This run uses the IHP SG13G2 PDK with a modified .lib file. The gates' delay, capacitance and power values were changed, so the results differ from those of the original IHP SG13G2. The other PDK files (.lef, .gds, wire RC) are unchanged.

$ cat src/rtl/ika87ad_mc_sequencer_pkg.sv
// rtl/ika87ad_mc_sequencer_pkg.sv - microword fields, bus codes, fixed addresses and states for the microcode sequencer
package IKA87AD_mnemonics;

    // Microword field positions
    localparam int MW_TYPE_HI = 17;
    localparam int MW_TYPE_LO = 16;
    localparam int MW_FLAG    = 15;
    localparam int MW_SKIP    = 14;
    localparam int MW_BUS_HI  = 1;
    localparam int MW_BUS_LO  = 0;

    // Bus cycle codes carried in microword bits [1:0]
    localparam logic [1:0] BUS_IDLE = 2'b00;
    localparam logic [1:0] BUS_RD3  = 2'b01;
    localparam logic [1:0] BUS_WR3  = 2'b10;
    localparam logic [1:0] BUS_RD4  = 2'b11;

    // Fixed microcode addresses: instruction-decode parking slot and interrupt routine
    localparam logic [7:0] IRD       = 8'hFE;
    localparam logic [7:0] INT_ENTRY = 8'hF0;

    typedef enum logic [2:0] {
        ST_BOOT   = 3'd0,
        ST_DECODE = 3'd1,
        ST_FETCHW = 3'd2,
        ST_EXEC   = 3'd3,
        ST_BWAIT  = 3'd4
    } seq_state_e;

    // Step index saturates; running past 15 is a microcode bug, not something to recover from
    function automatic logic [3:0] step_inc(input logic [3:0] s);
        return (s == 4'hF) ? s : s + 4'd1;
    endfunction

endpackage

$ cat src/rtl/ika87ad_mc_sequencer.sv
// rtl/ika87ad_mc_sequencer.sv - microcode sequencer; interrupt entry enabled by IKA87AD_MCSEQ_INT_EN
module ika87ad_mc_sequencer (
    input  logic        i_CLK,
    input  logic        i_RST_n,
    input  logic        i_CEN,
    input  logic [7:0]  i_DECODE_ADDR,
    input  logic        i_OPCODE_VALID,
    input  logic [17:0] i_MCROM_DATA,
    input  logic        i_BUS_DONE,
    input  logic        i_SKIP_COND,
    input  logic        i_INT_REQ,
    output logic        o_MCROM_READ_TICK,
    output logic [7:0]  o_MCROM_ADDR,
    output logic        o_MC_VALID,
    output logic        o_SQUASH,
    output logic        o_FLAG_EN,
    output logic        o_BUS_START,
    output logic [1:0]  o_BUS_CYCLE,
    output logic [3:0]  o_STEP,
    output logic        o_INT_ACK
);
    import IKA87AD_mnemonics::*;

    seq_state_e state_q, state_d;
    logic [7:0] addr_q, addr_d;
    logic       tick_q, tick_d;
    logic [3:0] step_q, step_d;
    logic       squash_q, squash_d;
    logic       skip_q, skip_d;
    logic       start_q, start_d;
    logic [1:0] bus_cycle_q, bus_cycle_d;
    logic       int_ack_q, int_ack_d;

    logic [1:0] mw_bus;
    logic       exec;
    logic       int_take;
    logic       unused_ok;

    assign mw_bus = i_MCROM_DATA[MW_BUS_HI:MW_BUS_LO];
    assign exec   = (state_q == ST_EXEC);

`ifdef IKA87AD_MCSEQ_INT_EN
    // A skipped instruction must run to completion, so the interrupt waits for the next decode
    assign int_take = i_INT_REQ & ~skip_q;
`else
    assign int_take = 1'b0;
`endif

    // Type field is consumed elsewhere; spare bits carry no meaning for sequencing
    assign unused_ok = ^{i_INT_REQ, i_MCROM_DATA[MW_TYPE_HI:MW_TYPE_LO], i_MCROM_DATA[13:2]};

    // State register; reset parks on the decode slot with an RD4 pending
    always_ff @(posedge i_CLK or negedge i_RST_n) begin
        if (!i_RST_n) begin
            state_q     <= ST_BOOT;
            addr_q      <= IRD;
            tick_q      <= 1'b0;
            step_q      <= 4'd0;
            squash_q    <= 1'b0;
            skip_q      <= 1'b0;
            start_q     <= 1'b0;
            bus_cycle_q <= BUS_RD4;
            int_ack_q   <= 1'b0;
        end else begin
            state_q     <= state_d;
            addr_q      <= addr_d;
            tick_q      <= tick_d;
            step_q      <= step_d;
            squash_q    <= squash_d;
            skip_q      <= skip_d;
            start_q     <= start_d;
            bus_cycle_q <= bus_cycle_d;
            int_ack_q   <= int_ack_d;
        end
    end

    // Next state: everything holds while i_CEN is low, pulses clear on the following i_CEN
    always_comb begin
        state_d     = state_q;
        addr_d      = addr_q;
        tick_d      = tick_q;
        step_d      = step_q;
        squash_d    = squash_q;
        skip_d      = skip_q;
        start_d     = start_q;
        bus_cycle_d = bus_cycle_q;
        int_ack_d   = int_ack_q;
        if (i_CEN) begin
            tick_d    = 1'b0;
            start_d   = 1'b0;
            int_ack_d = 1'b0;
            unique case (state_q)
                ST_BOOT: begin
                    start_d     = 1'b1;
                    bus_cycle_d = BUS_RD4;
                    state_d     = ST_BWAIT;
                end
                ST_DECODE: begin
                    if (i_OPCODE_VALID) begin
                        addr_d    = int_take ? INT_ENTRY : i_DECODE_ADDR;
                        int_ack_d = int_take;
                        tick_d    = 1'b1;
                        step_d    = 4'd0;
                        squash_d  = skip_q;
                        skip_d    = 1'b0;
                        state_d   = ST_FETCHW;
                    end
                end
                ST_FETCHW: begin
                    state_d = ST_EXEC;
                end
                ST_EXEC: begin
                    bus_cycle_d = mw_bus;
                    if (i_MCROM_DATA[MW_SKIP] && i_SKIP_COND && !squash_q) begin
                        skip_d = 1'b1;
                    end
                    if (mw_bus == BUS_IDLE) begin
                        addr_d  = addr_q + 8'd1;
                        tick_d  = 1'b1;
                        step_d  = step_inc(step_q);
                        state_d = ST_FETCHW;
                    end else begin
                        state_d = ST_BWAIT;
                    end
                end
                ST_BWAIT: begin
                    if (i_BUS_DONE) begin
                        if (bus_cycle_q == BUS_RD4) begin
                            addr_d  = IRD;
                            state_d = ST_DECODE;
                        end else begin
                            addr_d  = addr_q + 8'd1;
                            tick_d  = 1'b1;
                            step_d  = step_inc(step_q);
                            state_d = ST_FETCHW;
                        end
                    end
                end
                default: begin
                    state_d = ST_BOOT;
                end
            endcase
        end
    end

    assign o_MCROM_READ_TICK = tick_q;
    assign o_MCROM_ADDR      = addr_q;
    assign o_MC_VALID        = exec;
    assign o_SQUASH          = squash_q;
    assign o_FLAG_EN         = exec & i_MCROM_DATA[MW_FLAG] & ~squash_q;
    assign o_BUS_START       = start_q | (exec & (mw_bus != BUS_IDLE));
    assign o_BUS_CYCLE       = exec ? mw_bus : bus_cycle_q;
    assign o_STEP            = step_q;
    assign o_INT_ACK         = int_ack_q;

endmodule

$ cat config.mk
export PLATFORM = ihp-sg13g2
export DESIGN_NAME = ika87ad_mc_sequencer
export DESIGN_NICKNAME = d
export VERILOG_FILES = /design/src/rtl/ika87ad_mc_sequencer_pkg.sv /design/src/rtl/ika87ad_mc_sequencer.sv
export SDC_FILE = /design/constraint.sdc
export NUM_CORES = 1
export LEC_CHECK = 0
export BUFFER_PORTS_ARGS = -buffer_cell sg13g2_buf_2
export CAP_MARGIN = 20
export CELL_PAD_IN_SITES_DETAIL_PLACEMENT = 1
export CELL_PAD_IN_SITES_GLOBAL_PLACEMENT = 2
export CORE_MARGIN = 20
export CORE_UTILIZATION = 33
export DETAILED_ROUTE_END_ITERATION = 6
export LIB_FILES = /design/modified/sg13g2_stdcell_typ_1p20V_25C.lib
export PLACE_DENSITY_LB_ADDON = 0.2
export SKIP_LAST_GASP = 1
export SLEW_MARGIN = 0
export SYNTH_ARGS = -nofsm -noshare
export SYNTH_HDL_FRONTEND = slang
export SYNTH_SLANG_ARGS = --single-unit
$ cat constraint.sdc
create_clock -name i_CLK -period 3.4 [get_ports i_CLK]
set_input_delay 0.85 -clock i_CLK [delete_from_list [all_inputs] [get_ports i_CLK]]
set_output_delay 0.85 -clock i_CLK [all_outputs]
set_load 0.02 [all_outputs]
$ cat ihp-sg13g2_excerpts/config.mk
# From ihp-sg13g2/config.mk (excerpt)
# The design's config.mk overrides what is set with ?=.
export DONT_USE_CELLS += \
sg13g2_lgcp_1 \
sg13g2_sighold \
sg13g2_slgcp_1 \
sg13g2_dfrbp_2
export IO_PLACER_V ?= Metal2
export IO_PLACER_H ?= Metal3
export CORE_MARGIN ?= 17.5
export PLACE_DENSITY ?= 0.65
export MIN_ROUTING_LAYER    ?= Metal2
export MAX_ROUTING_LAYER    ?= Metal5
$ cat ihp-sg13g2_excerpts/tech.lef
# From ihp-sg13g2/lef/sg13g2_tech.lef (excerpt)
LAYER Metal2
  TYPE ROUTING ;
  DIRECTION VERTICAL ;
  PITCH 0.48 ;
  WIDTH 0.20 ;
END Metal2
LAYER Metal3
  TYPE ROUTING ;
  DIRECTION HORIZONTAL ;
  PITCH 0.42 ;
  WIDTH 0.20 ;
END Metal3
LAYER Metal4
  TYPE ROUTING ;
  DIRECTION VERTICAL ;
  PITCH 0.48 ;
  WIDTH 0.20 ;
END Metal4
LAYER Metal5
  TYPE ROUTING ;
  DIRECTION HORIZONTAL ;
  PITCH 0.42 ;
  WIDTH 0.20 ;
END Metal5
# From ihp-sg13g2/lef/sg13g2_stdcell.lef (excerpt)
SITE CoreSite
  CLASS CORE ;
  SIZE 0.48 BY 3.78 ;
END CoreSite
$ cat ihp-sg13g2_excerpts/setRC.tcl
# From ihp-sg13g2/setRC.tcl (excerpt)
# kohm/um and pF/um, for estimates until the routed wires are extracted.
set_layer_rc -layer Metal2 -resistance 2.53519E-03 -capacitance 1.69121E-04
set_layer_rc -layer Metal3 -resistance 1.54329E-03 -capacitance 1.82832E-04
set_layer_rc -layer Metal4 -resistance 6.31424E-04 -capacitance 1.66454E-04
set_layer_rc -layer Metal5 -resistance 6.84051E-04 -capacitance 8.57431E-05
set_wire_rc -signal -resistance 2.07259E-03 -capacitance 1.73072E-04
set_wire_rc -clock -resistance 2.48603E-03 -capacitance 1.44812E-04
$ cat ihp-sg13g2_excerpts/modified/cells.lib
/* modified .lib (not the original values) */
/* An excerpt, not the whole library; the values are the modified ones that the flow read. It holds,
   for a selection of cell families, the type with the most total area after synthesis (run 1). Some
   cells of the worst setup path after layout (run 1) are included. Some of that path's arcs have
   their delay table, with only the index points near the path's slews and loads. Further tables are
   examples, with their first few index points only. Everything else is left out. */
/* /design/modified/sg13g2_stdcell_typ_1p20V_25C.lib (modified) */
library (sg13g2_stdcell_typ_1p20V_25C) {
  delay_model : table_lookup;
  capacitive_load_unit (1,pf);
  leakage_power_unit : "1pW";
  time_unit : "1ns";
  voltage_unit : "1V";
  nom_voltage : 1.2;
  power_lut_template (POWER_7x7ds1) {
    variable_1 : input_transition_time;
    variable_2 : total_output_net_capacitance;
  }
  lu_table_template (TIMING_DELAY_7x7ds1) {
    variable_1 : input_net_transition;
    variable_2 : total_output_net_capacitance;
  }
  power_lut_template (passive_POWER_7x1ds1) {
    variable_1 : input_transition_time;
  }
  cell (sg13g2_a22oi_1) {
    area : 10.8486;
    cell_leakage_power : 158.306;
    pin (Y) {
      direction : "output";
      function : "!((A1*A2)+(B1*B2))";
      timing () {
        related_pin : "A1";
        timing_sense : negative_unate;
        timing_type : combinational;
        cell_rise (TIMING_DELAY_7x7ds1) {
          index_1 ("0.0186, 0.0966");
          index_2 ("0.001, 0.0234, 0.039");
          values ( \
            "0.0519123, 0.178128, 0.264711", \
            "0.0787469, 0.210102, 0.297043" \
          );
        }
      }
      internal_power () {
        related_pin : "B2";
        rise_power (POWER_7x7ds1) {
          index_1 ("0.0186, 0.0966");
          index_2 ("0.001, 0.0234");
          values ( \
            "0.00292965, 0.00320629", \
            "0.00262985, 0.00295029" \
          );
        }
      }
    }
    pin (A1) {
      direction : "input";
      capacitance : 0.0026691;
      rise_capacitance : 0.00264929;
      fall_capacitance : 0.00268892;
    }
    pin (A2) {
      direction : "input";
      capacitance : 0.00266229;
      rise_capacitance : 0.00270647;
      fall_capacitance : 0.00261812;
    }
    pin (B1) {
      direction : "input";
      capacitance : 0.00261257;
      rise_capacitance : 0.00273054;
      fall_capacitance : 0.0024946;
    }
    pin (B2) {
      direction : "input";
      capacitance : 0.00259324;
      rise_capacitance : 0.00264776;
      fall_capacitance : 0.00253872;
    }
  }
  cell (sg13g2_and4_1) {
    area : 14.5152;
    cell_leakage_power : 356.986;
    pin (X) {
      direction : "output";
      function : "(A*B*C*D)";
      timing () {
        related_pin : "A";
        timing_sense : positive_unate;
        timing_type : combinational;
        cell_rise (TIMING_DELAY_7x7ds1) {
          index_1 ("0.0186, 0.0966, 0.174");
          index_2 ("0.001, 0.0234, 0.039");
          values ( \
            "0.112645, 0.194683, 0.239796", \
            "0.142421, 0.225139, 0.270171", \
            "0.166741, 0.250366, 0.295698" \
          );
        }
      }
    }
    pin (A) {
      direction : "input";
      capacitance : 0.00260675;
      rise_capacitance : 0.00259204;
      fall_capacitance : 0.00262145;
    }
    pin (B) {
      direction : "input";
      capacitance : 0.00274537;
      rise_capacitance : 0.00278329;
      fall_capacitance : 0.00270744;
    }
    pin (C) {
      direction : "input";
      capacitance : 0.00274031;
      rise_capacitance : 0.00278847;
      fall_capacitance : 0.00269215;
    }
    pin (D) {
      direction : "input";
      capacitance : 0.00274907;
      rise_capacitance : 0.00280761;
      fall_capacitance : 0.00269051;
    }
  }
  cell (sg13g2_buf_16) {
    area : 45.36;
    cell_leakage_power : 3380.35;
    pin (X) {
      direction : "output";
      function : "A";
    }
    pin (A) {
      direction : "input";
      capacitance : 0.0182434;
      rise_capacitance : 0.0185493;
      fall_capacitance : 0.0179375;
    }
  }
  cell (sg13g2_buf_2) {
    area : 9.072;
    pin (X) {
      direction : "output";
      function : "A";
      timing () {
        related_pin : "A";
        timing_sense : positive_unate;
        timing_type : combinational;
        cell_fall (TIMING_DELAY_7x7ds1) {
          index_1 ("0.0186, 0.0966");
          index_2 ("0.001, 0.0468");
          values ( \
            "0.052501, 0.105408", \
            "0.0837027, 0.137728" \
          );
        }
      }
    }
    pin (A) {
      direction : "input";
      capacitance : 0.00280261;
      rise_capacitance : 0.00284941;
      fall_capacitance : 0.00275581;
    }
  }
  cell (sg13g2_dfrbpq_1) {
    area : 48.9888;
    cell_leakage_power : 832.141;
    pin (Q) {
      direction : "output";
      function : "IQ";
      timing () {
        related_pin : "CLK";
        timing_sense : non_unate;
        timing_type : rising_edge;
        cell_rise (TIMING_DELAY_7x7ds1) {
          index_1 ("0.0186, 0.0966");
          index_2 ("0.001, 0.0234, 0.039");
          values ( \
            "0.181322, 0.257005, 0.307252", \
            "0.224904, 0.301254, 0.351635" \
          );
        }
      }
    }
    pin (CLK) {
      direction : "input";
      capacitance : 0.00268659;
      rise_capacitance : 0.00288027;
      fall_capacitance : 0.00246063;
      internal_power () {
        rise_power (passive_POWER_7x1ds1) {
          index_1 ("0.0186, 0.0966, 0.174");
          values ( \
            "0.0110468, 0.0106605, 0.0106869" \
          );
        }
      }
    }
    pin (D) {
      direction : "input";
      capacitance : 0.00137703;
      rise_capacitance : 0.00136724;
      fall_capacitance : 0.00138683;
    }
    pin (RESET_B) {
      direction : "input";
      capacitance : 0.00493406;
      rise_capacitance : 0.00494369;
      fall_capacitance : 0.00492603;
    }
    ff (IQ,IQN) {
      clear : "RESET_B'";
      clocked_on : "CLK";
      next_state : "D";
    }
  }
  cell (sg13g2_inv_1) {
    area : 5.4432;
    cell_leakage_power : 85.0543;
    pin (Y) {
      direction : "output";
      function : "!(A)";
      timing () {
        related_pin : "A";
        timing_sense : negative_unate;
        timing_type : combinational;
        cell_rise (TIMING_DELAY_7x7ds1) {
          index_1 ("0.0186, 0.0966, 0.174");
          index_2 ("0.001, 0.0234");
          values ( \
            "0.0224155, 0.0925376", \
            "0.0434184, 0.138843", \
            "0.0539106, 0.175523" \
          );
        }
      }
    }
    pin (A) {
      direction : "input";
      capacitance : 0.00344094;
      rise_capacitance : 0.00350304;
      fall_capacitance : 0.00337885;
    }
  }
  cell (sg13g2_mux2_1) {
    area : 18.144;
    cell_leakage_power : 288.217;
    pin (X) {
      direction : "output";
      function : "(!S*A0)+(S*A1)";
      timing () {
        related_pin : "A0";
        timing_sense : positive_unate;
        timing_type : combinational;
        cell_rise (TIMING_DELAY_7x7ds1) {
          index_1 ("0.0186, 0.0966");
          index_2 ("0.001, 0.0234");
          values ( \
            "0.111978, 0.212073", \
            "0.162314, 0.262881" \
          );
        }
      }
    }
    pin (A0) {
      direction : "input";
      capacitance : 0.0035591;
      rise_capacitance : 0.00361345;
      fall_capacitance : 0.00350474;
    }
    pin (A1) {
      direction : "input";
      capacitance : 0.0036923;
      rise_capacitance : 0.00374643;
      fall_capacitance : 0.00363817;
    }
    pin (S) {
      direction : "input";
      capacitance : 0.0064644;
      rise_capacitance : 0.00652364;
      fall_capacitance : 0.00640516;
    }
  }
  cell (sg13g2_nand3_1) {
    area : 9.072;
    cell_leakage_power : 124.674;
    pin (Y) {
      direction : "output";
      function : "!(A*B*C)";
      timing () {
        related_pin : "A";
        timing_sense : negative_unate;
        timing_type : combinational;
        cell_rise (TIMING_DELAY_7x7ds1) {
          index_1 ("0.0186, 0.0966, 0.174");
          index_2 ("0.001, 0.0234");
          values ( \
            "0.0222882, 0.0777669", \
            "0.042886, 0.11516", \
            "0.053107, 0.144875" \
          );
        }
      }
    }
    pin (A) {
      direction : "input";
      capacitance : 0.00348452;
      rise_capacitance : 0.00352805;
      fall_capacitance : 0.003441;
    }
    pin (B) {
      direction : "input";
      capacitance : 0.00364148;
      rise_capacitance : 0.00376904;
      fall_capacitance : 0.00351392;
    }
    pin (C) {
      direction : "input";
      capacitance : 0.0036048;
      rise_capacitance : 0.0037513;
      fall_capacitance : 0.00345829;
    }
  }
  cell (sg13g2_nor2_1) {
    area : 7.2576;
    cell_leakage_power : 127.702;
    pin (Y) {
      direction : "output";
      function : "!(A+B)";
      timing () {
        related_pin : "A";
        timing_sense : negative_unate;
        timing_type : combinational;
        cell_rise (TIMING_DELAY_7x7ds1) {
          index_1 ("0.0186, 0.0966");
          index_2 ("0.001, 0.0234, 0.039");
          values ( \
            "0.0423674, 0.174646, 0.265323", \
            "0.0662667, 0.20608, 0.297062" \
          );
        }
      }
    }
    pin (A) {
      direction : "input";
      capacitance : 0.00316231;
      rise_capacitance : 0.00313267;
      fall_capacitance : 0.00319195;
    }
    pin (B) {
      direction : "input";
      capacitance : 0.00303582;
      rise_capacitance : 0.00311248;
      fall_capacitance : 0.00295915;
    }
  }
  cell (sg13g2_o21ai_1) {
    area : 9.072;
    cell_leakage_power : 255.813;
    pin (Y) {
      direction : "output";
      function : "!((A1+A2)*B1)";
      timing () {
        related_pin : "A2";
        timing_sense : negative_unate;
        timing_type : combinational;
        cell_fall (TIMING_DELAY_7x7ds1) {
          index_1 ("0.174, 0.3294, 0.6408");
          index_2 ("0.001, 0.0234, 0.039");
          values ( \
            "0.109896, 0.288572, 0.387995", \
            "0.131841, 0.356545, 0.467939", \
            "0.154621, 0.459069, 0.595817" \
          );
        }
      }
      internal_power () {
        related_pin : "B1";
        rise_power (POWER_7x7ds1) {
          index_1 ("0.0186, 0.0966, 0.174");
          index_2 ("0.001, 0.0234, 0.039");
          values ( \
            "0.00136365, 0.00177718, 0.00177104", \
            "0.00124016, 0.00158713, 0.0016185", \
            "0.00135955, 0.00147065, 0.00158044" \
          );
        }
      }
    }
    pin (A1) {
      direction : "input";
      capacitance : 0.00333783;
      rise_capacitance : 0.00342954;
      fall_capacitance : 0.00324613;
    }
    pin (A2) {
      direction : "input";
      capacitance : 0.00330719;
      rise_capacitance : 0.00349226;
      fall_capacitance : 0.00312212;
    }
    pin (B1) {
      direction : "input";
      capacitance : 0.00317753;
      rise_capacitance : 0.00326662;
      fall_capacitance : 0.00308844;
    }
  }
  cell (sg13g2_or3_1) {
    area : 12.7008;
    cell_leakage_power : 227.996;
    pin (X) {
      direction : "output";
      function : "(A+B+C)";
      timing () {
        related_pin : "A";
        timing_sense : positive_unate;
        timing_type : combinational;
        cell_rise (TIMING_DELAY_7x7ds1) {
          index_1 ("0.0186, 0.0966, 0.174");
          index_2 ("0.001, 0.0234");
          values ( \
            "0.0613286, 0.125587", \
            "0.10017, 0.164803", \
            "0.126577, 0.192248" \
          );
        }
      }
    }
    pin (A) {
      direction : "input";
      capacitance : 0.00259423;
      rise_capacitance : 0.00260481;
      fall_capacitance : 0.00258366;
    }
    pin (B) {
      direction : "input";
      capacitance : 0.00252763;
      rise_capacitance : 0.00256438;
      fall_capacitance : 0.00249088;
    }
    pin (C) {
      direction : "input";
      capacitance : 0.00240308;
      rise_capacitance : 0.00249939;
      fall_capacitance : 0.00230678;
    }
  }
  cell (sg13g2_tielo) {
    area : 7.2576;
    cell_leakage_power : 101.234;
    pin (L_LO) {
      direction : "output";
      function : "0";
    }
  }
}
(results with the modified .lib)
* Yosys cells after proc, flatten, opt, wreduce, memory -nomap -nowiden
Index checks and enable logic that the tools add are counted. Widths: inputs -> output; s select.
Word-level totals: bits in registers 21, input bits 33
Cells by class: $add $sub $neg 2, equal/unequal tests 11, muxes and demuxes 27, bitwise logic cells 5, reductions and logical operators 15
Operators with widths (number):
- $mux 8 | 4
- $pmux 8 s3 | 1
- $mux 4 | 5
- $pmux 3 s5 | 1
- $pmux 4 s3 | 1
- $mux 3 | 3
- $add 8x1->8 const B | 1
- $mux 1 | 7
- $eq 3x2->1 const B | 2
- $ne 2x2->1 const B | 3
- $reduce_and 3->1 | 2
- $reduce_and 6->1 | 1
- $reduce_bool 2->1 | 3
- $reduce_and 5->1 | 1
- $add 4x1->4 const B | 1
- $eq 4x4->1 const B | 1
- $mux 2 | 2
- $ne 2x1->1 const B | 2
- $pmux 2 s2 | 1
- $reduce_and 4->1 | 1
- $and 1x1->1 | 3
- $eq 3x1->1 const B | 1
- $eq 3x3->1 const B | 1
- $logic_not 3->1 | 1
- 10 further kinds | 11

* Longest topological paths before layout
Gate-level depths: netlist (run 1).
depth after elaboration 5, depth in mapped cells 9, gate-level depth less buffers 5

* Least setup slack after synthesis (run 1)
Ideal clock, no wire load.
path kind in2out, start point input port i_MCROM_DATA[0], end point output port o_BUS_START, arrival 1.196 ns, data required time 2.550 ns, path slack 1.354 ns, cell stages on the path 2, path through nor2_1 o21ai_1
Between the ends: word-level cells in the longest chain between the ends 3
RTL lines:
- start: declaration | RTL line ika87ad_mc_sequencer.sv:8 | input logic [17:0] i_MCROM_DATA,
- $reduce_bool 2->1 | RTL line ika87ad_mc_sequencer.sv:151 | assign o_BUS_START = start_q | (exec & (mw_bus != BUS_IDLE));
- $and 1x1->1 | RTL line ika87ad_mc_sequencer.sv:151
- $or 1x1->1 | RTL line ika87ad_mc_sequencer.sv:151
- end: declaration | RTL line ika87ad_mc_sequencer.sv:17 | output logic o_BUS_START,
Every way passes these cells.

* Final worst setup path (run 1)
Ends and elaborated chain as after synthesis.

* The excerpt's cells in the synthesized netlist (run 1)
Instances and area:
- dfrbpq_1 | number 21, area of all instances 1028.8 um2
- o21ai_1 | number 28, area of all instances 254.0 um2
- a22oi_1 | number 13, area of all instances 141.0 um2
- inv_1 | number 20, area of all instances 108.9 um2
- nor2_1 | number 15, area of all instances 108.9 um2
- nand3_1 | number 8, area of all instances 72.6 um2
- buf_16 | number 1, area of all instances 45.4 um2
- buf_2 | number 5, area of all instances 45.4 um2
- mux2_1 | number 2, area of all instances 36.3 um2
- and4_1 | number 1, area of all instances 14.5 um2
- or3_1 | number 1, area of all instances 12.7 um2
- tielo | number 1, area of all instances 7.3 um2
- other types (16) | number 60, area of all instances 587.9 um2
- total | number 176, area of all instances 2463.5 um2

* Cell delays on the worst setup path of the routed design (run 1)
With extracted wires. A load is pins plus wire; the timer also models wire resistance, so a delay can differ from the table's value at that load.
Launch: path kind in2out, arrival at the input port 0.8500 ns
Arc by arc:
- buf_2 | timing arc A to X, edges fall to fall, wire delay to the input 0.0001 ns, input slew 0.0001 ns, load 0.0177 pF, arc delay 0.0642 ns
- nor2_1 | timing arc A to Y, edges fall to rise, wire delay to the input 0.0002 ns, input slew 0.0331 ns, load 0.0196 pF, arc delay 0.1574 ns
- o21ai_1 | timing arc A2 to Y, edges rise to fall, wire delay to the input 0.0002 ns, input slew 0.1766 ns, load 0.0051 pF, arc delay 0.1432 ns
- buf_2 | timing arc A to X, edges fall to fall, wire delay to the input 0.0000 ns, input slew 0.0865 ns, load 0.0244 pF, arc delay 0.1069 ns
At the end point: arrival 1.3226 ns, data required time 2.5500 ns, path slack 1.2274 ns

(results with the modified .lib)
==> key figures, run 1 <==
Placed design
  – Post-placement cell count: 212
  – Port bufs: 36
  – Gpl congestion: 0.497
  – Pre-CTS WS: 1.09 ns
  – Post-detail-place hpwl: 4660 um

Power
  – Power Density: 391 nW/um^2
  – Clk network pwr share: 10.2%
  – Internal: 0.674 mW
  – Part of the power in combinational logic: 41.2%
  – Switching Fraction: 39.1%
  – Sequential Power Share: 48.6%
  – Switching power: 0.432 mW
  – Peak VDD IR: 0.00150 V
  – Leakage power: 457 nW

Timing
  – Final setup vio count: 0
  – Hold Fails Final Rpt: 0
  – Final Max Slew Viols: 0
  – Final worst slack: 1.23 ns
  – Max-fanout violation count: 0
  – Period minus WS final: 2.17 ns
  – RSZ-0062 raised after global routing: false
  – Setup TNS: 0 ns
  – Slew headroom: 83.2%
  – F_max: 460 MHz
  – Period utilization: 63.9%
  – Clock skew: 0.00428 ns
  – Slew @ Worst Pin: 0.420 ns

Routing
  – Metal3 wire len: 2370 um
  – 1st-iter DRT viols: 58
  – Routed Antenna Nets: 0
  – Metal2 wire length: 3370 um
  – Drt total wl: 5810 um
  – Drt via density: 6.21
  – Via Count: 1366
  – Drt pass-1 iters: 4
  – DR WL Metal4: 73 um
  – DRC viols: 0
  – Wirelength per Cell: 26.4 um

Synth
  – Post-Syn Nets: 209
  – Ys Warns: 1
  – Synth Instances: 176
  – Syn avg cell area: 14.0 um^2
  – Yosys cell types: 28
  – Yosys reg bits: 21
  – Synth Cell Area: 2460 um^2
  – Sequential share of the synthesized area: 41.8%

Floorplan
  – Ports: 53
  – Starting Density: 34.5%
  – Die area: 16000 um^2
  – DIE WIDTH: 126 um
  – Die Height: 126 um
  – Num rows: 22
  – # Taps: 0
  – Core area: 7150 um^2

Layout
  – Commonest non-fill, non-tap cell in the layout: buf_2
  – Area Overhead vs Synth: 14.7%
  – Most frequent cells in the layout: 39 x buf_2, 28 x o21ai_1, 21 x dfrbpq_1
  – Final net count: 252
  – Share of cells above drive strength 1: 20.9%
  – ANT cells: 0
  – Fin cells: 220
  – Register Area: 1030 um^2
  – Multi-input logic area: 1160 um^2
  – Fillers: 540

GRT
  – First-pass GRT wire length: 8990 um
  – Gr usage total: 4.99%
  – Vias in the first global route: 1390
  – Grt ovf: 0
  – Initial antenna violation count: 0
  – Largest net degree at the start of global routing: 9

Critical path
  – Crit-path max FO: 4
  – Crit path capture type: primary output
  – Crit-path cells: buf_2 > nor2_1 > o21ai_1 > buf_2
  – Crit path DAT: 1.32 ns
  – CP max stage cell: nor2_1
  – Crit-path max cell delay: 0.16 ns
  – Critical Path RT: 2.55 ns
  – Critical path class: primary input to primary output
  – Most used cell, CP: buf_2
  – CP Launch Type: primary input

Clock network
  – Worst-Skew Late Latency: 0.16 ns
  – Clk buf depth: 2
  – Cts repair resizes: 0
  – Setup bufs post-CTS: 0
  – # hold bufs at CTS: 0
  – H-tree levels: 2
  – Clock net sink count: 21
  – TritonCTS clock tree: done
  – CTS clk-pin slew, worst paths: 0.04 ns
  – CTS buffer count: 5
  – CTS Root Cell: buf_4

Status
  – Run status: completed

Job
  – Max_cap viols: 0

Min path
  – Hold crit path type: flip-flop to flip-flop
-- cells in the mapped netlist (all sizes together) --
cell type	number	area [um^2]
mux2	2	36.3
a221oi	2	29.0
tielo	1	7.26
nand4	4	43.5
and2	1	9.07
o21ai	28	254
nor4	3	43.5
nand2b	7	63.5
nor2	15	109
nor3	11	99.8
dfrbpq	21	1030
and4	1	14.5
a21oi	9	81.6
nand3b	1	12.7
nand2	5	36.3
nor2b	6	54.4
or2	1	9.07
a21o	3	38.1
buf	12	151
or3	1	12.7
nand3	8	72.6
inv	21	116
a22oi	13	141
-- logic make-up (layout without fill, tap and decap cells) --
| kind of cell | count (synthesis) | after routing | synth area share (%) |
|---|---|---|---|
| muxes | 2 | 2 | 1.47 |
| and+or+nand+nor | 64 | 64 | 23.6 |
| other | 1 | 1 | 0.295 |
| AOI/OAI and AO/OA | 55 | 55 | 22.1 |
| DFF | 21 | 21 | 41.8 |
| buffers and inverters | 33 | 77 | 10.8 |
-- worst max-delay path: cells and delay by family --
family                 cells  cell delay, ns
buffers and inverters      2            0.17
AND/OR/NAND/NOR            1            0.16
AO/OA/AOI/OAI              1            0.14
-- sequential cells by signal, summed over array words and instances, names as in the netlist --
register and count:
bus_cycle_q 2, o_MCROM_ADDR 8, o_MCROM_READ_TICK 1, o_SQUASH 1
o_STEP 4, skip_q 1, start_q 1, state_q 3
-- worst paths after layout --
| check | start | to | slack [ns] | depth (start not counted) |
|---|---|---|---|---|
| max reg2reg | state_q[2]$_DFFE_PN0P_ | o_MCROM_ADDR[1]$_DFFE_PN1P_ | 1.50 | 7 |
| max | i_MCROM_DATA[0] | o_BUS_START | 1.23 | 4 |
| min | o_MCROM_READ_TICK$_DFFE_PN0P_ | o_MCROM_READ_TICK$_DFFE_PN0P_ | 0.34 | 2 |
| min reg2reg | o_MCROM_READ_TICK$_DFFE_PN0P_ | o_MCROM_READ_TICK$_DFFE_PN0P_ | 0.34 | 2 |
| max in group asynchronous | i_RST_n | o_MCROM_ADDR[7]$_DFFE_PN1P_ | 2.21 | 2 |
| min in group asynchronous | i_RST_n | state_q[0]$_DFFE_PN0P_ | 0.93 | 1 |
-- metal layers --
layer,GRT usage [%],part of all wire [%]
Metal2,13.5,58
Metal3,7.25,41
Metal4,0,1.3
Metal5,0,0
-- power by group through the flow --
stage | registers (mW) | clock network (mW) | logic (mW)
floorplan | 0.533 | 0 | 0.335
global placement | 0.537 | 0 | 0.443
detailed placement | 0.543 | 0 | 0.460
CTS | 0.539 | 0.118 | 0.461
global route | 0.549 | 0.128 | 0.510
finish | 0.538 | 0.113 | 0.456
-- per-stage QoR --
step	power (mW)	util (%)	hold WS, ns	cell area, um^2
5_1_grt	1.19	39.6	0.373	2830
3_3_place_gp	0.980	38.2	0.322	2730
6_report	1.11	39.6	0.339	2830
2_1_floorplan	0.868	-	0.314	2460
4_1_cts	1.12	39.6	0.344	2830
3_5_place_dp	1.00	38.2	0.329	2730
-- cell type report --
class,instances,area share [%]
tie,1,0.257
sequential,21,36.4
clock buffer,8,3.53
multi-input combinational,121,41.1
inverter,21,4.11
timing repair buffer,48,14.6
(Power assumes the default switching activity.)
==> run 2: changes to the inputs <==
--- a/config.mk
+++ b/config.mk
@@ -10,7 +10,7 @@
 export CELL_PAD_IN_SITES_DETAIL_PLACEMENT = 1
 export CELL_PAD_IN_SITES_GLOBAL_PLACEMENT = 2
 export CORE_MARGIN = 20
-export CORE_UTILIZATION = 33
+export CORE_UTILIZATION = 30
 export DETAILED_ROUTE_END_ITERATION = 6
 export LIB_FILES = /design/modified/sg13g2_stdcell_typ_1p20V_25C.lib
 export PLACE_DENSITY_LB_ADDON = 0.2
==> constraint.sdc (replaced) <==
create_clock -name i_CLK -period 2.22 [get_ports i_CLK]
set_input_delay 0.555 -clock i_CLK [delete_from_list [all_inputs] [get_ports i_CLK]]
set_output_delay 0.555 -clock i_CLK [all_outputs]
set_load 0.02 [all_outputs]
(results with the modified .lib)
==> run 2 against run 1 <==
Clock skew shrank 0.0024 ns. Register-to-register slack worse by 0.97 ns. Die area grew 6.8%. Sequential cell count did not move. Cell area increased by 0.77%. Total power rose by 55%. Via count is 1.2% higher. Global-route usage hardly changed. Setup slack got worse by 0.79 ns. Utilization decreased by 3.3 points. Largest power group unchanged.
==> key figures, run 2 (synthesis gave the netlist of run 1 again) <==
Critical path
  – Critical path class: flip-flop to primary output
  – Crit path capture: o_BUS_START
  – CP Launch Type: flip-flop
  – Critical Path Source: state_q[0]$_DFFE_PN0P_
  – Reg-to-Reg End: o_MCROM_ADDR[3]$_DFFE_PN1P_
  – Most used cell, CP: buf_1
  – Crit-path max cell delay: 0.27 ns
  – Worst R2R Start: state_q[0]$_DFFE_PN0P_
  – Crit path DAT: 1.23 ns
  – Crit path capture type: primary output
  – R2R setup slack: 0.53 ns
  – Worst reg2reg path depth: 8
  – CP max stage cell: dfrbpq_1
  – Critical Path RT: 1.66 ns
  – Crit-path cells: buf_1 > nand3b_1 > buf_1 > o21ai_1 > buf_2
  – Crit-path max FO: 8

Job
  – Max_cap viols: 0

Timing
  – Max-fanout violation count: 0
  – Fin Hold WS: 0.348 ns
  – Slew headroom: 83.2%
  – Clock skew: 0.00187 ns
  – Period utilization: 80.3%
  – Period minus WS final: 1.78 ns
  – Final worst slack: 0.438 ns
  – Hold Fails Final Rpt: 0
  – Final setup vio count: 0
  – Slew @ Worst Pin: 0.421 ns
  – RSZ-0062 raised after global routing: false
  – Final Max Slew Viols: 0
  – F_max: 561 MHz
  – Setup TNS: 0 ns

Routing
  – Drt total wl: 6000 um
  – Metal3 wire len: 2570 um
  – Via Count: 1382
  – Drt via density: 6.20
  – DR WL Metal4: 44 um
  – Routed Antenna Nets: 0
  – Drt pass-1 iters: 4
  – 1st-iter DRT viols: 54
  – Metal2 wire length: 3380 um
  – Wirelength per Cell: 26.9 um
  – DRC viols: 0

Layout
  – Fin cells: 223
  – Multi-input logic area: 1160 um^2
  – Final core utilization: 36.3%
  – Area Overhead vs Synth: 15.6%
  – Register Area: 1030 um^2
  – Commonest non-fill, non-tap cell in the layout: buf_2
  – Most frequent cells in the layout: 39 x buf_2, 28 x o21ai_1, 21 x dfrbpq_1
  – Fillers: 593
  – Fin area: 2850 um^2
  – Final net count: 255
  – Share of cells above drive strength 1: 20.6%
  – Largest register FFs: 8
  – ANT cells: 0

Clock network
  – Clk buf depth: 2
  – # hold bufs at CTS: 0
  – Clock net sink count: 21
  – Setup bufs post-CTS: 0
  – CTS Root Cell: buf_4
  – H-tree levels: 2
  – Cts repair resizes: 0
  – CTS clk-pin slew, worst paths: 0.04 ns
  – Worst-Skew Late Latency: 0.17 ns
  – CTS buffer count: 5
  – TritonCTS clock tree: done

Placed design
  – Gpl congestion: 0.514
  – Pre-CTS WS: 0.442 ns
  – Post-detail-place hpwl: 4750 um
  – Port bufs: 36
  – Post-placement cell count: 215
  – Cell area after placement: 2750 um^2

GRT
  – Largest net degree at the start of global routing: 9
  – Initial antenna violation count: 0
  – Vias in the first global route: 1467
  – Gr usage total: 5.03%
  – First-pass GRT wire length: 9720 um
  – Grt ovf: 0

Floorplan
  – Num rows: 23
  – # Taps: 0
  – DIE WIDTH: 131 um
  – Starting Density: 31.4%
  – Core area: 7850 um^2
  – Die Height: 131 um
  – Ports: 53
  – Die area: 17100 um^2

Power
  – Leakage power: 530 nW
  – Power Density: 601 nW/um^2
  – Peak VDD IR: 0.00294 V
  – Tot Pwr: 1.71 mW

Min path
  – Hold crit path type: flip-flop to flip-flop

Status
  – Run status: completed
## run 2: cell types whose count changed in the layout (fill, tap and decap cells not counted), sizes merged
cell,before,now
buf,56,59
## run 2: power breakdown
part	switching (mW)	internal, mW
Combinational	0.472	0.236
Sequential	0.106	0.714
Clock	0.0981	0.0839
Total	0.676	1.03
## run 2: cell type report
cell class / instances / share of cell area (%)
clock buffer: 8 / 3.50
inverter: 21 / 4.08
multi-input combinational: 121 / 40.8
sequential: 21 / 36.1
tie: 1 / 0.255
timing repair buffer: 51 / 15.3
## run 2: worst min path at each step
stage	startpoint	end	slack, ns	depth (start not counted)
floorplan	skip_q$_DFFE_PN0P_	skip_q$_DFFE_PN0P_	0.31	2
global placement	o_MCROM_READ_TICK$_DFFE_PN0P_	o_MCROM_READ_TICK$_DFFE_PN0P_	0.32	2
detailed placement	o_MCROM_READ_TICK$_DFFE_PN0P_	o_MCROM_READ_TICK$_DFFE_PN0P_	0.34	2
CTS	o_STEP[3]$_DFFE_PN0P_	o_STEP[3]$_DFFE_PN0P_	0.35	2
global route	o_MCROM_READ_TICK$_DFFE_PN0P_	o_MCROM_READ_TICK$_DFFE_PN0P_	0.36	2
finish	o_STEP[3]$_DFFE_PN0P_	o_STEP[3]$_DFFE_PN0P_	0.35	2
## run 2: worst max-delay path: cells and delay by family, from the launching register on
| kind | cells | cell delay, ns |
|---|---|---|
| simple gates | 1 | 0.19 |
| flops | 1 | 0.27 |
| buf+inv | 3 | 0.44 |
| compound gates | 1 | 0.16 |
## run 2: routing by layer
layer / GRT usage (%) / part of all wire [%] / vias up
Metal1: - / - / 727
Metal2: 13.4 / 56 / 642
Metal3: 7.52 / 43 / 13
Metal4: 0 / 0.73 / 0
Metal5: 0 / 0 / -
==> run 3: changes to the inputs <==
==> constraint.sdc (replaced) <==
create_clock -name i_CLK -period 1.8 [get_ports i_CLK]
set_input_delay 0.45 -clock i_CLK [delete_from_list [all_inputs] [get_ports i_CLK]]
set_output_delay 0.45 -clock i_CLK [all_outputs]
set_load 0.02 [all_outputs]
(results with the modified .lib)
==> run 3 against run 2 <==
Worst hold slack lost 0.0082 ns. Clock skew grew 0.0010 ns. Non-clock buffer count is the same. Sequential power grew 23%. Setup slack lost 0.25 ns. Cell area is essentially flat. Via count shrank 2.4%. Critical path depth grew 1. Global-route usage shrank 0.29 points. Clock power grew 16%. Routed wire length shrank 5.2%. Largest cell class unchanged. Sequential cell count is the same.
==> key figures, run 3 (synthesis gave the netlist of run 1 again) <==
Floorplan
  – Ports: 53
  – Core area: 7850 um^2
  – Die Height: 131 um
  – Starting Density: 31.4%
  – # Taps: 0
  – Num rows: 23
  – DIE WIDTH: 131 um
  – Die area: 17100 um^2

Routing
  – 1st-iter DRT viols: 56
  – Drt total wl: 5680 um
  – Drt via density: 6.05
  – Metal2 wire length: 3140 um
  – DR WL Metal4: 31 um
  – Wirelength per Cell: 25.5 um
  – Drt pass-1 iters: 4
  – DRC viols: 0
  – Routed Antenna Nets: 0
  – Metal3 wire len: 2510 um
  – Via Count: 1349

Timing
  – Period minus WS final: 1.62 ns
  – Hold Fails Final Rpt: 0
  – Period utilization: 89.8%
  – Slew headroom: 84.1%
  – Final Max Slew Viols: 0
  – RSZ-0062 raised after global routing: false
  – Max-fanout violation count: 0
  – Final setup vio count: 0
  – F_max: 619 MHz
  – Final worst slack: 0.184 ns
  – Setup TNS: 0 ns
  – Clock skew: 0.00289 ns
  – Slew @ Worst Pin: 0.398 ns

Min path
  – Hold crit path type: flip-flop to flip-flop

Layout
  – Commonest non-fill, non-tap cell in the layout: buf_2
  – Fillers: 604
  – Multi-input logic area: 1160 um^2
  – Most frequent cells in the layout: 40 x buf_2, 28 x o21ai_1, 21 x dfrbpq_1
  – ANT cells: 0
  – Register Area: 1030 um^2
  – Share of cells above drive strength 1: 21.1%
  – Final net count: 255
  – Area Overhead vs Synth: 15.7%
  – Largest register FFs: 8

Power
  – Switching power: 0.807 mW
  – Peak VDD IR: 0.00317 V
  – Power Density: 732 nW/um^2
  – Switching Fraction: 38.7%
  – Leakage power: 530 nW
  – Part of the power in combinational logic: 41.3%
  – Sequential Power Share: 48.5%
  – Internal: 1.28 mW
  – Clk network pwr share: 10.2%

Critical path
  – Crit path capture type: primary output
  – Most used cell, CP: buf_1
  – Crit-path max FO: 8
  – Critical Path RT: 1.35 ns
  – Buf+Inv Stages, Crit Path: 3
  – CP delay by family, top: buffers and inverters
  – Crit-path cells: buf_1 > nand3b_1 > buf_1 > nor2_1 > a21oi_1 > buf_2
  – Crit-path max cell delay: 0.25 ns
  – CP max stage cell: dfrbpq_1
  – CP Launch Type: flip-flop
  – Crit path DAT: 1.17 ns
  – Critical path class: flip-flop to primary output

Placed design
  – Pre-CTS WS: 0.268 ns
  – Gpl congestion: 0.520
  – Post-detail-place hpwl: 4570 um
  – Port bufs: 36

Clock network
  – Clk buf depth: 2
  – CTS buffer count: 5
  – Worst-Skew Late Latency: 0.16 ns
  – CTS clk-pin slew, worst paths: 0.04 ns
  – TritonCTS clock tree: done
  – Cts repair resizes: 0
  – Clock net sink count: 21
  – # hold bufs at CTS: 0
  – H-tree levels: 2
  – CTS Root Cell: buf_4
  – Setup bufs post-CTS: 0

Job
  – Max_cap viols: 0

GRT
  – Vias in the first global route: 1475
  – First-pass GRT wire length: 9060 um
  – Grt ovf: 0
  – Gr usage total: 4.74%
  – Largest net degree at the start of global routing: 9
  – Initial antenna violation count: 0

Status
  – Run status: completed
==> run 3: cell types whose count changed in the layout (fill, tap and decap cells not counted) <==
cell,before,now
buf_2,39,40
buf_1,15,14
==> run 3: tightest hold or removal path, stage by stage, from the launching register on <==
cell      delay [ns]
dfrbpq_1        0.21
nor2_1          0.05
a21oi_1         0.04
==> run 3: final cells by class <==
type | count | area share [%]
flip-flops and latches | 21 | 36.1
repair buffers | 51 | 15.3
multi-input cells | 121 | 40.7
clock buffers | 8 | 3.50
inverters | 21 | 4.07
tie cells | 1 | 0.255
==> run 3: stage by stage <==
step / utilization (%) / area, um^2 / hold slack [ns] / cells / power (mW)
2_1_floorplan: - / 2460 / 0.314 / 176 / 1.64
3_3_place_gp: 35.1 / 2750 / 0.320 / 215 / 1.87
3_5_place_dp: 35.1 / 2750 / 0.327 / 215 / 1.90
4_1_cts: 36.3 / 2850 / 0.340 / 223 / 2.11
5_1_grt: 36.3 / 2850 / 0.351 / 223 / 2.26
6_report: 36.3 / 2850 / 0.340 / 223 / 2.09
==> run 3: power groups by stage <==
stage / sequential [mW] / clock, mW / combinational, mW
2_1_floorplan: 1.01 / 0 / 0.632
3_3_place_gp: 1.01 / 0 / 0.859
3_5_place_dp: 1.02 / 0 / 0.876
4_1_cts: 1.01 / 0.221 / 0.878
5_1_grt: 1.03 / 0.243 / 0.979
6_report: 1.01 / 0.213 / 0.863
==> run 3: per-layer routing <==
metal / GRT usage, % / vias up / part of all wire (%)
Metal2: 11.8 / 615 / 55
Metal3: 7.67 / 8 / 44
Metal5: 0 / - / 0
Metal1: - / 726 / -
Metal4: 0 / 0 / 0.55
==> run 3: path summary, 6_finish.rpt <==
path                                               start                            end  slack [ns]  cells past startpoint
max in group asynchronous                        i_RST_n    o_MCROM_ADDR[6]$_DFFE_PN1P_        1.01                      2
max                               state_q[1]$_DFFE_PN0P_                 o_BUS_CYCLE[1]        0.18                      6
min in group asynchronous                        i_RST_n            start_q$_DFFE_PN0P_        0.52                      1
max reg2reg                       state_q[1]$_DFFE_PN0P_          o_STEP[0]$_DFFE_PN0P_        0.31                      5
min                        o_MCROM_READ_TICK$_DFFE_PN0P_  o_MCROM_READ_TICK$_DFFE_PN0P_        0.34                      2
min reg2reg                o_MCROM_READ_TICK$_DFFE_PN0P_  o_MCROM_READ_TICK$_DFFE_PN0P_        0.34                      2
